==> config.mk <==
export PLATFORM = asap7
export DESIGN_NAME = input_map
export DESIGN_NICKNAME = d
export VERILOG_FILES = /design/src/rtl/input_map_pkg.sv /design/src/rtl/input_debounce.sv /design/src/rtl/input_map.sv
export SDC_FILE = /design/constraint.sdc
export NUM_CORES = 1
export LEC_CHECK = 0
export ABC_CLOCK_PERIOD_IN_PS = 410
export BUFFER_PORTS_ARGS = -buffer_cell BUFx3_ASAP7_75t_R
export CAP_MARGIN = 20
export CORE_MARGIN = 1.5
export CORE_UTILIZATION = 52
export CORNER = BC
export CTS_CLUSTER_SIZE = 28
export DETAILED_ROUTE_END_ITERATION = 7
export PLACE_DENSITY = 0.8
export SYNTH_ARGS = -nofsm -noshare
export SYNTH_HDL_FRONTEND = slang
export SYNTH_SLANG_ARGS = --single-unit
==> constraint.sdc <==
# times in ps, capacitances in fF
create_clock -name clk -period 410 [get_ports clk]
set_input_delay 82 -clock clk [delete_from_list [all_inputs] [get_ports clk]]
set_output_delay 82 -clock clk [all_outputs]
set_load 5 [all_outputs]
==> src/rtl/input_map_pkg.sv <==
// Shared definitions for the memory-mapped input peripheral: register
// addresses and the bus access-size encoding used by the I/O maps.
package input_map_pkg;

    localparam logic [31:0] ADDR_SW       = 32'h0000_0000;
    localparam logic [31:0] ADDR_BTN      = 32'h0000_0004;
    localparam logic [31:0] ADDR_PEND     = 32'h0000_0008;
    localparam logic [31:0] ADDR_IRQ_MASK = 32'h0000_000C;

    typedef enum logic [1:0] {
        SIZE_BYTE = 2'd0,
        SIZE_HALF = 2'd1,
        SIZE_WORD = 2'd2
    } size_e;

endpackage

==> src/rtl/input_debounce.sv <==
// Single-bit two-flop synchronizer followed by a counting debouncer.
// rise pulses for one cycle on the edge that moves stable from 0 to 1.
module input_debounce #(
    parameter int DEBOUNCE_CYCLES = 16
) (
    input  logic clk,
    input  logic rst,
    input  logic raw,
    output logic stable,
    output logic rise
);
    localparam int CW = $clog2(DEBOUNCE_CYCLES + 1);
    localparam logic [CW-1:0] CNT_LAST = CW'(DEBOUNCE_CYCLES - 1);

    logic          meta;
    logic          sync;
    logic [CW-1:0] cnt;
    logic          done;

    assign done = (sync != stable) && (cnt == CNT_LAST);
    // Flagged on the cycle the update commits, so the pulse and the new
    // stable level take effect on the same edge.
    assign rise = done && sync;

    always_ff @(posedge clk) begin
        if (rst) begin
            meta   <= 1'b0;
            sync   <= 1'b0;
            stable <= 1'b0;
            cnt    <= '0;
        end else begin
            meta <= raw;
            sync <= meta;
            if (sync == stable) begin
                cnt <= '0;
            end else if (done) begin
                stable <= sync;
                cnt    <= '0;
            end else begin
                cnt <= cnt + CW'(1);
            end
        end
    end

endmodule

==> src/rtl/input_map.sv <==
// Memory-mapped switch/button input block with sticky W1C press flags.
// Optional IRQ mask register and interrupt output under INPUT_MAP_IRQ_EN.
module input_map
    import input_map_pkg::*;
#(
    parameter int DEBOUNCE_CYCLES = 16,
    parameter int NUM_SW          = 8,
    parameter int NUM_BTN         = 4
) (
    input  logic               clk,
    input  logic               rst,
    input  logic [31:0]        input_address,
    input  logic [31:0]        input_in,
    input  logic [1:0]         input_size,
    input  logic               input_write_enable,
    output logic [31:0]        input_out,
    input  logic [NUM_SW-1:0]  sw,
    input  logic [NUM_BTN-1:0] btn,
    output logic               irq
);
    logic [NUM_SW-1:0]  stable_sw;
    logic [NUM_SW-1:0]  sw_rise;
    logic [NUM_BTN-1:0] stable_btn;
    logic [NUM_BTN-1:0] btn_rise;
    logic [NUM_BTN-1:0] pending;
    logic [31:0]        word_addr;
    logic [31:0]        wmask;
    logic [31:0]        wdata;
    logic [NUM_BTN-1:0] wbits;
    logic               wr_pend;
    size_e              size;

    for (genvar i = 0; i < NUM_SW; i++) begin : g_sw
        input_debounce #(.DEBOUNCE_CYCLES(DEBOUNCE_CYCLES)) u_db (
            .clk    (clk),
            .rst    (rst),
            .raw    (sw[i]),
            .stable (stable_sw[i]),
            .rise   (sw_rise[i])
        );
    end

    for (genvar i = 0; i < NUM_BTN; i++) begin : g_btn
        input_debounce #(.DEBOUNCE_CYCLES(DEBOUNCE_CYCLES)) u_db (
            .clk    (clk),
            .rst    (rst),
            .raw    (btn[i]),
            .stable (stable_btn[i]),
            .rise   (btn_rise[i])
        );
    end

    assign word_addr = {input_address[31:2], 2'b00};
    assign size      = size_e'(input_size);
    assign wmask     = (size == SIZE_BYTE) ? 32'h0000_00FF : 32'hFFFF_FFFF;
    assign wdata     = input_in & wmask;
    assign wbits     = wdata[NUM_BTN-1:0];
    assign wr_pend   = input_write_enable && (word_addr == ADDR_PEND);

    // A press arriving with a W1C of the same bit keeps the flag set.
    always_ff @(posedge clk) begin
        if (rst) begin
            pending <= '0;
        end else begin
            pending <= (pending & ~(wr_pend ? wbits : '0)) | btn_rise;
        end
    end

`ifdef INPUT_MAP_IRQ_EN
    logic [NUM_BTN-1:0] irq_mask;
    logic               wr_mask;

    assign wr_mask = input_write_enable && (word_addr == ADDR_IRQ_MASK);

    always_ff @(posedge clk) begin
        if (rst) begin
            irq_mask <= '0;
            irq      <= 1'b0;
        end else begin
            if (wr_mask) begin
                irq_mask <= wbits;
            end
            irq <= |(pending & irq_mask);
        end
    end
`else
    assign irq = 1'b0;
`endif

    always_comb begin
        input_out = 32'h0;
        case (word_addr)
            ADDR_SW:       input_out = 32'(stable_sw);
            ADDR_BTN:      input_out = 32'(stable_btn);
            ADDR_PEND:     input_out = 32'(pending);
`ifdef INPUT_MAP_IRQ_EN
            ADDR_IRQ_MASK: input_out = 32'(irq_mask);
`endif
            default:       input_out = 32'h0;
        endcase
    end

endmodule

==> results_dict.tcl, run 1 <==
set metrics [dict create \
    place_ws_ps 106 \
    whs_endpoint "g_btn[2].u_db.sync" \
    rsz0062_at_grt "no" \
    setup_viol 0 \
    status "completed" \
    reg2regPathDepth 4 \
    cts.sinks 100 \
    crit_fanout 8 \
    dp_hpwl_microns 717 \
    hold_buffers 0 \
    post_cts_resize_count 0 \
    syn_inst 430 \
    fin_ws_ps 106 \
    critPathKind "input port to output port" \
    hp-start "g_btn[2].u_db.meta" \
    ys_seq_area_share_pct 48.8 \
    grt_pass1_wl_mm 1.58 \
    top_layer_used "M5" \
    cts_tree "built" \
    endpoint_kind "output port" \
    cp.required_ps 328 \
    drv_slew 0 \
    detail-route-antenna-nets 0 \
    die_h_microns 13.7 \
    finalCriticalPeriod_ps 304 \
    num-fill-cells 593 \
    fmax_mhz 3290 \
    power.density_cell_area_mw_per_mm2 9240 \
    area_growth_pct 12.3 \
    route.m3.wl_microns 436 \
    grt_max_degree 33 \
    synthArstFlopShare_pct 0 \
    reg2reg_to "g_btn[0].u_db.stable" \
    drtPass1Iterations 4 \
    final_cells 569 \
    first_iter_violations 45 \
    gp_congestion 0.522 \
    clock_latency_ps 48 \
    synth_area_sq_um 59.8 \
    cts_inserted_buffers 9 \
    core_sq_um 113 \
    synth.avg_cell_area_sq_um 0.139 \
    wl_m2_microns 337 \
    drive_above_1_share_pct 29.5 \
    ys_top_cells_by_area "DFFHQNx1 49%, AND3x1 10%, XOR2x2 6.4%" \
    start_kind "input port" \
    rrSetupSlack_ps 260 \
    vias 3499 \
    hold_depth 1 \
    tightest_slew_ps 75.4 \
    p_leak_nw 40.3 \
    slew_headroom_pct 76.4 \
    synth_top_area_share_pct 48.8 \
    totalPowerFinal_w 0.000620 \
    final_area_sq_um 67.1 \
    grt_pass1_vias 3699 \
    synth-warning-count 1 \
    synth_seq_cells 100 \
    clkTransAtPathRegs_ps 19 \
    routed_via_density 6.15 \
    placed_cells 555 \
    grt.overflow.total 0 \
    multi_input_area_sq_um 26.8 \
    r2r-start "g_btn[0].u_db.cnt[0]" \
    diodes 0 \
    yosysTopAreaCell "DFFHQNx1" \
    drc 0 \
    yosysMostFrequentCell "DFFHQNx1" \
    wl_per_cell_microns 1.60 \
    initial_core_util_pct 53.1 \
    ctsLongestPathBuffers 2 \
    wl_m4_microns 49 \
    yosys-top-cells-count "100 x DFFHQNx1, 69 x AND3x1, 34 x BUFx2" \
    min_path_type "flip-flop to flip-flop" \
    root_buffer "BUFx4" \
    h-tree-depth 3 \
    synth_top_flop_cell "DFFHQNx1" \
    cts_setup_buffers 0 \
    worstPathArrival_ps 222 \
    totalWireLength_microns 909 \
    fin_tns_setup_ps 0 \
    postPlaceCellArea_sq_um 65.6 \
    grt_usage_pct 6.22 \
    hold_viol 0 \
    min_period_over_period_pct 74.1 \
    io_pins 114 \
    port_buffers 56 \
    maxCapViolations 0 \
    vdd_drop_max_mv 5.14 \
    finClkSkew_ps 2.71 \
    ff_latch_area_sq_um 29.2 \
    fp.dieW_microns 13.7 \
    layout.nets 569 \
    row_count 39 \
    dieArea_sq_um 188 \
    synth_cell_type_count 22 \
]
[state kept, by name (all words and copies together), names as in the netlist]
| signal | count |
|---|---|
| g_sw.u_db.cnt | 40 |
| g_btn.u_db.cnt | 20 |
| g_sw.u_db.meta | 8 |
| g_sw.u_db.stable | 8 |
| g_sw.u_db.sync | 8 |
| g_btn.u_db.meta | 4 |
| g_btn.u_db.stable | 4 |
| g_btn.u_db.sync | 4 |
| pending | 4 |
[power by group]
part / internal, W / total, W / switching, W
logic: 0.0000237 / 0.0000504 / 0.0000267
registers: 0.000370 / 0.000374 / 0.00000426
clock network: 0.0000851 / 0.000195 / 0.000110
[cells by family after synthesis]
kind of cell	after synthesis	synth area share (%)
xor+xnor	24	6.44
buf+inv	62	6.27
compound gates	43	8.15
flops	100	48.8
simple gates	200	30.3
other cells	1	0.0732
[per-stage QoR]
| step | hold slack [ps] | util, % |
|---|---|---|
| after floorplan | 29.9 | - |
| after global placement | 30.1 | 58.3 |
| after detailed placement | 31.1 | 58.3 |
| after CTS | 31.3 | 59.6 |
| after global routing | 32.4 | 59.6 |
| final | 31.0 | 59.6 |
[layout make-up]
| cell class | instances | share of cell area, % |
|---|---|---|
| sequential | 100 | 43.4 |
| multi-input combinational | 267 | 39.9 |
| timing repair buffer | 58 | 7.56 |
| tap | 78 | 3.39 |
| clock buffer | 13 | 2.17 |
| inverter | 27 | 1.76 |
| tie | 25 | 1.63 |
| clock inverter | 1 | 0.109 |
[metal layers]
metal  GRT usage, %  up-vias
M1                -     1519
M2             11.9     1761
M3             12.3      135
M4             2.70       84
M5             3.70        0
M6                0        0
M7                0        -
[worst max-delay path by stage]
stage	from	end	slack (ps)	cells after the start
floorplan	input_address[23]	input_out[4]	132	4
global placement	input_address[23]	input_out[7]	107	6
detailed placement	input_address[23]	input_out[5]	106	6
CTS	input_address[23]	input_out[5]	106	6
global route	input_address[23]	input_out[7]	100	6
finish	input_address[23]	input_out[5]	106	6
[worst max-delay path, stage by stage]
cell and delay [ps]:
BUFx3 11, OR4x1 26, OR5x1 36, NOR3x1 26, AND3x1 22, BUFx3 17
[layout by cell type (no fill, tap or decap)]
cell type,n
BUFx2,1
AND5x1,4
OR5x1,9
OR3x1,26
INVx3,1
AOI21x1,7
AND2x2,32
NOR2x1,21
AO21x1,7
BUFx3,58
NAND2x1,17
AO21x2,4
OR4x1,8
NOR3x1,1
TIELOx1,25
AND3x1,69
BUFx4f,2
XOR2x2,24
INVx1,27
OR4x2,1
BUFx12,1
OAI22x1,4
DFFHQNx1,100
BUFx4,9
OR2x2,12
OAI21x1,21
Note: power is estimated with default switching activity, not from simulation.
==> run 2, diff against run 1 <==
ABC_CLOCK_PERIOD_IN_PS = 250   (was 410)
CORE_UTILIZATION = 49   (was 52)
PLACE_DENSITY = 0.79   (was 0.8)
clock period = 250 ps   (was 410 ps; I/O delays follow)
==> run 2 against run 1 <==
Against the previous run: flip-flop and latch count unchanged; core utilization decreased by 2.6 points; routed wire length increased by 3.0%; register-to-register slack got worse by 160 ps; global-route usage decreased by 0.30 points; clock power increased by 100%; final cell count increased by 0.88%; non-clock buffer count increased by 1; critical path depth unchanged; sequential share of layout area decreased by 0.48 points; die area increased by 4.8%; critical path type unchanged; largest power group unchanged.
==> results_dict.tcl, run 2 (synthesized netlist as in run 1, its figures left out) <==
set metrics [dict create \
    status "completed" \
    fin_tns_setup_ps 0 \
    port_buffers 56 \
    clkTransAtPathRegs_ps 23 \
    crit_path_frequent_cell "BUFx3" \
    hold_buffers 0 \
    drive_above_1_share_pct 30.0 \
    post_cts_resize_count 0 \
    h-tree-depth 3 \
    drc 0 \
    tightest_slew_ps 74.4 \
    reg2reg_to "g_btn[0].u_db.stable" \
    cp_slowest_cell "OR5x1" \
    vdd_drop_max_mv 9.46 \
    vias 3599 \
    top_regs "g_sw.u_db.cnt x40, g_btn.u_db.cnt x20" \
    root_buffer "BUFx4" \
    diodes 0 \
    cts_inserted_buffers 9 \
    finClkSkew_ps 3.69 \
    core_sq_um 119 \
    critPathMaxStageDelay_ps 36 \
    ctsLongestPathBuffers 2 \
    area_growth_pct 13.6 \
    rsz0062_at_grt "no" \
    dieArea_sq_um 197 \
    critPathKind "input port to output port" \
    min_period_over_period_pct 96.1 \
    path_cells "BUFx3 -> OR4x1 -> OR5x1 -> NOR3x1 -> AND3x1 -> BUFx3" \
    grt_pass1_vias 3675 \
    worstSetupEndpoint "input_out[6]" \
    die_h_microns 14.0 \
    grt_pass1_wl_mm 1.55 \
    r2r-start "g_btn[0].u_db.cnt[0]" \
    first_iter_violations 68 \
    totalWireLength_microns 936 \
    fmax_mhz 4160 \
    clock_latency_ps 49 \
    grt_max_degree 36 \
    fp.dieW_microns 14.0 \
    top_register "g_sw.u_db.cnt" \
    layout.nets 570 \
    grt.overflow.total 0 \
    rrSetupSlack_ps 98 \
    endpoint_kind "output port" \
    drtPass1Iterations 4 \
    routed_via_density 6.27 \
    setup_viol 0 \
    cts_tree "built" \
    initial_core_util_pct 50.2 \
    cts.sinks 100 \
    final_cell_mix "100 x DFFHQNx1, 69 x AND3x1, 58 x BUFx3" \
    hold_viol 0 \
    slew_headroom_pct 76.8 \
    worstPathArrival_ps 190 \
    finalCriticalPeriod_ps 240 \
    drv_slew 0 \
    row_count 40 \
    min_path_type "input port to flip-flop" \
    totalPowerFinal_w 0.00109 \
    start_kind "input port" \
    crit_fanout 8 \
    dp_hpwl_microns 743 \
    p_leak_nw 41.0 \
    maxCapViolations 0 \
    wl_per_cell_microns 1.63 \
    largest_reg_flops 40 \
    cts_setup_buffers 0 \
    final_common_cell "DFFHQNx1" \
    grt_usage_pct 5.92 \
    reg2regPathDepth 4 \
    power.density_cell_area_mw_per_mm2 16100 \
    detail-route-antenna-nets 0 \
    cp-startpoint "input_address[19]" \
    cp.required_ps 200 \
    gp_congestion 0.554 \
    io_pins 114 \
]
-- run 2: cell types whose count changed in the layout (fill, tap and decap cells not counted) --
cell    change
BUFx24      +1
INVx6       +1
BUFx6f      +1
BUFx4f      -1
INVx5       +1
-- run 2: how the worst min path moves through the flow --
stage,start,end,slack [ps],depth (start not counted)
2_1_floorplan,g_btn[2].u_db.meta,g_btn[2].u_db.sync,30,1
3_3_place_gp,g_btn[2].u_db.meta,g_btn[2].u_db.sync,30,1
3_5_place_dp,g_btn[2].u_db.meta,g_btn[2].u_db.sync,31,1
4_1_cts,btn[2],g_btn[2].u_db.meta,8,2
5_1_grt,sw[7],g_sw[7].u_db.meta,6,2
6_report,sw[5],g_sw[5].u_db.meta,9,2
-- run 2: layout make-up --
cell class	count	area (sq um)
Fill cell	619	51.1
Sequential cell	100	29.2
Multi-Input combinational cell	267	26.8
Timing Repair Buffer	59	5.22
Tap cell	80	2.33
Clock buffer	13	1.78
Inverter	27	1.18
Tie cell	25	1.09
Clock inverter	3	0.292
-- run 2: layer usage --
metal | global-route usage [%] | wire [microns]
M3 | 12.3 | 460
M6 | 0 | 0
M5 | 3.11 | 87
M2 | 11.2 | 327
M4 | 2.39 | 61
M7 | 0 | 0
-- run 2: metrics by stage --
step	setup slack, ps	instances	util [%]	cell area (sq um)	hold WS (ps)
global route	4.07	574	57.0	67.9	6.45
detailed placement	9.81	558	55.3	65.8	31.4
CTS	9.74	574	57.0	67.9	7.96
floorplan	35.8	454	-	60.8	29.9
finish	9.78	574	57.0	67.9	8.92
global placement	11.8	558	55.3	65.8	30.3
-- run 2: worst max-delay path: cells and delay by family --
family,cells,cell delay (ps)
buffers and inverters,2,28
and+or+nand+nor,4,109
-- run 2: report_power, final --
part | internal (W) | leakage [nW] | switching, W
Sequential | 0.000606 | 16.4 | 0.00000706
Combinational | 0.0000395 | 22.8 | 0.0000444
Clock | 0.000190 | 1.73 | 0.000204
==> run 3, diff against run 2 <==
CORE_MARGIN = default   (was 1.5)
CORE_UTILIZATION = 40   (was 49)
PLACE_DENSITY = 0.67   (was 0.79)
==> run 3 against run 2 <==
Against the previous run: setup slack improved by 1.0 ps; global-route usage shrank 0.40 points; maximum frequency increased by 0.42%; core utilization shrank 10 points; critical path depth did not move; clock skew fell by 0.95 ps; highest routed layer unchanged; flip-flop and latch count unchanged; power fell by 2.7%; sequential share of layout area barely moved; sequential power about the same; design area about the same.
==> results_dict.tcl, run 3 (synthesized netlist as in run 1, its figures left out) <==
set metrics [dict create \
    setup_viol 0 \
    vdd_drop_max_mv 4.35 \
    wl_per_cell_microns 1.54 \
    drc 0 \
    reg2reg_to "g_btn[0].u_db.stable" \
    first_iter_violations 74 \
    start_kind "input port" \
    finalCriticalPeriod_ps 239 \
    root_buffer "BUFx4" \
    drtPass1Iterations 3 \
    endpoint_kind "output port" \
    cts.sinks 100 \
    largest_reg_flops 40 \
    post_cts_resize_count 0 \
    vias 3602 \
    rsz0062_at_grt "no" \
    p_leak_nw 40.7 \
    hold_buffers 0 \
    grt_pass1_wl_mm 1.46 \
    path_buf_inv 2 \
    finish.utilization_pct 47.0 \
    crit_path_frequent_cell "BUFx3" \
    die_h_microns 14.2 \
    core_sq_um 144 \
    path_cells "BUFx3 -> OR4x1 -> OR5x1 -> NOR3x1 -> AND3x1 -> BUFx3" \
    diodes 0 \
    gp_congestion 0.554 \
    grt_usage_pct 5.53 \
    final_cell_mix "100 x DFFHQNx1, 69 x AND3x1, 58 x BUFx3" \
    grt_max_degree 46 \
    slew_headroom_pct 77.8 \
    ctsLongestPathBuffers 2 \
    grt_pass1_vias 3535 \
    hold_viol 0 \
    drive_above_1_share_pct 30.0 \
    min_path_type "input port to flip-flop" \
    cp_slowest_cell "OR5x1" \
    reg2regPathDepth 4 \
    fin_tns_setup_ps 0 \
    top_register "g_sw.u_db.cnt" \
    crit_fanout 8 \
    layout.nets 570 \
    tightest_slew_ps 71.1 \
    critPathKind "input port to output port" \
    totalWireLength_microns 899 \
    io_pins 114 \
    clkTransAtPathRegs_ps 21 \
    r2r-start "g_btn[0].u_db.cnt[0]" \
    drv_slew 0 \
    power.density_cell_area_mw_per_mm2 15600 \
    worstPathArrival_ps 189 \
    h-tree-depth 3 \
    min_period_over_period_pct 95.7 \
    rrSetupSlack_ps 98 \
    port_buffers 56 \
    cp.required_ps 200 \
    whs_ps 10.2 \
    grt.overflow.total 0 \
    num-fill-cells 706 \
    detail-route-antenna-nets 0 \
    cts_tree "built" \
    maxCapViolations 0 \
    final_common_cell "DFFHQNx1" \
    status "completed" \
    initial_core_util_pct 41.4 \
    routed_via_density 6.19 \
    row_count 44 \
    hp-start "sw[2]" \
    finClkSkew_ps 2.74 \
    fp.dieW_microns 14.2 \
    critPathMaxStageDelay_ps 35 \
    cp_top_family "simple AND/OR/NAND/NOR gates" \
    dieArea_sq_um 202 \
    multi_input_area_sq_um 26.8 \
    cts_setup_buffers 0 \
    clock_latency_ps 48 \
    cts_inserted_buffers 9 \
    area_growth_pct 13.6 \
    hold_depth 2 \
    dp_hpwl_microns 691 \
    whs_endpoint "g_sw[2].u_db.meta" \
    fmax_mhz 4180 \
    cp-startpoint "input_address[23]" \
    ff_latch_area_sq_um 29.2 \
    top_regs "g_sw.u_db.cnt x40, g_btn.u_db.cnt x20" \
]
run 3: cell count changes in the layout (fill, tap and decap cells not counted):
cell	previous run	this run
BUFx2	1	3
INVx6	1	0
BUFx12	1	0
run 3: worst max path at each step:
stage / end / slack [ps] / depth (start not counted)
finish: input_out[5] / 11 / 6
global route: input_out[5] / 7 / 6
CTS: input_out[5] / 10 / 6
detailed placement: input_out[5] / 10 / 6
global placement: input_out[7] / 11 / 6
floorplan: input_out[4] / 36 / 4
run 3: metrics by stage:
step	setup slack [ps]	total power, W	instances	cell area (sq um)
6_report	10.8	0.00106	582	67.9
5_1_grt	6.84	0.00109	582	67.9
4_1_cts	10.3	0.00107	582	67.9
3_5_place_dp	10.4	0.000721	566	66.0
3_3_place_gp	11.4	0.000720	566	66.0
2_1_floorplan	35.8	0.000701	454	60.8
run 3: worst register-to-register path: stages (launching register included):
cell      delay (ps)
DFFHQNx1          49
OR3x1             34
OR2x2             24
OR3x1             23
AOI21x1            8
run 3: cell type report:
cell class	instances	area share [%]
well taps	88	3.78
inverters	27	1.74
repair buffers	59	7.69
flip-flops and latches	100	42.9
clock inverters	2	0.258
clock buffers	14	2.49
tie cells	25	1.61
multi-input cells	267	39.5
run 3: report_power, final:
part | switching (W) | leakage (nW) | internal [W]
Sequential | 0.00000708 | 16.4 | 0.000606
Combinational | 0.0000440 | 22.8 | 0.0000395
Clock | 0.000195 | 1.49 | 0.000170
Total | 0.000247 | 40.7 | 0.000815
run 3: routing by layer:
metal | track usage, % | vias to the layer above | wire [microns]
M2 | 11.7 | 1860 | 348
M1 | - | 1523 | -
M6 | 0 | 0 | 0
M3 | 10.3 | 142 | 408
M7 | 0 | - | 0
M4 | 2.35 | 77 | 55
M5 | 2.91 | 0 | 86
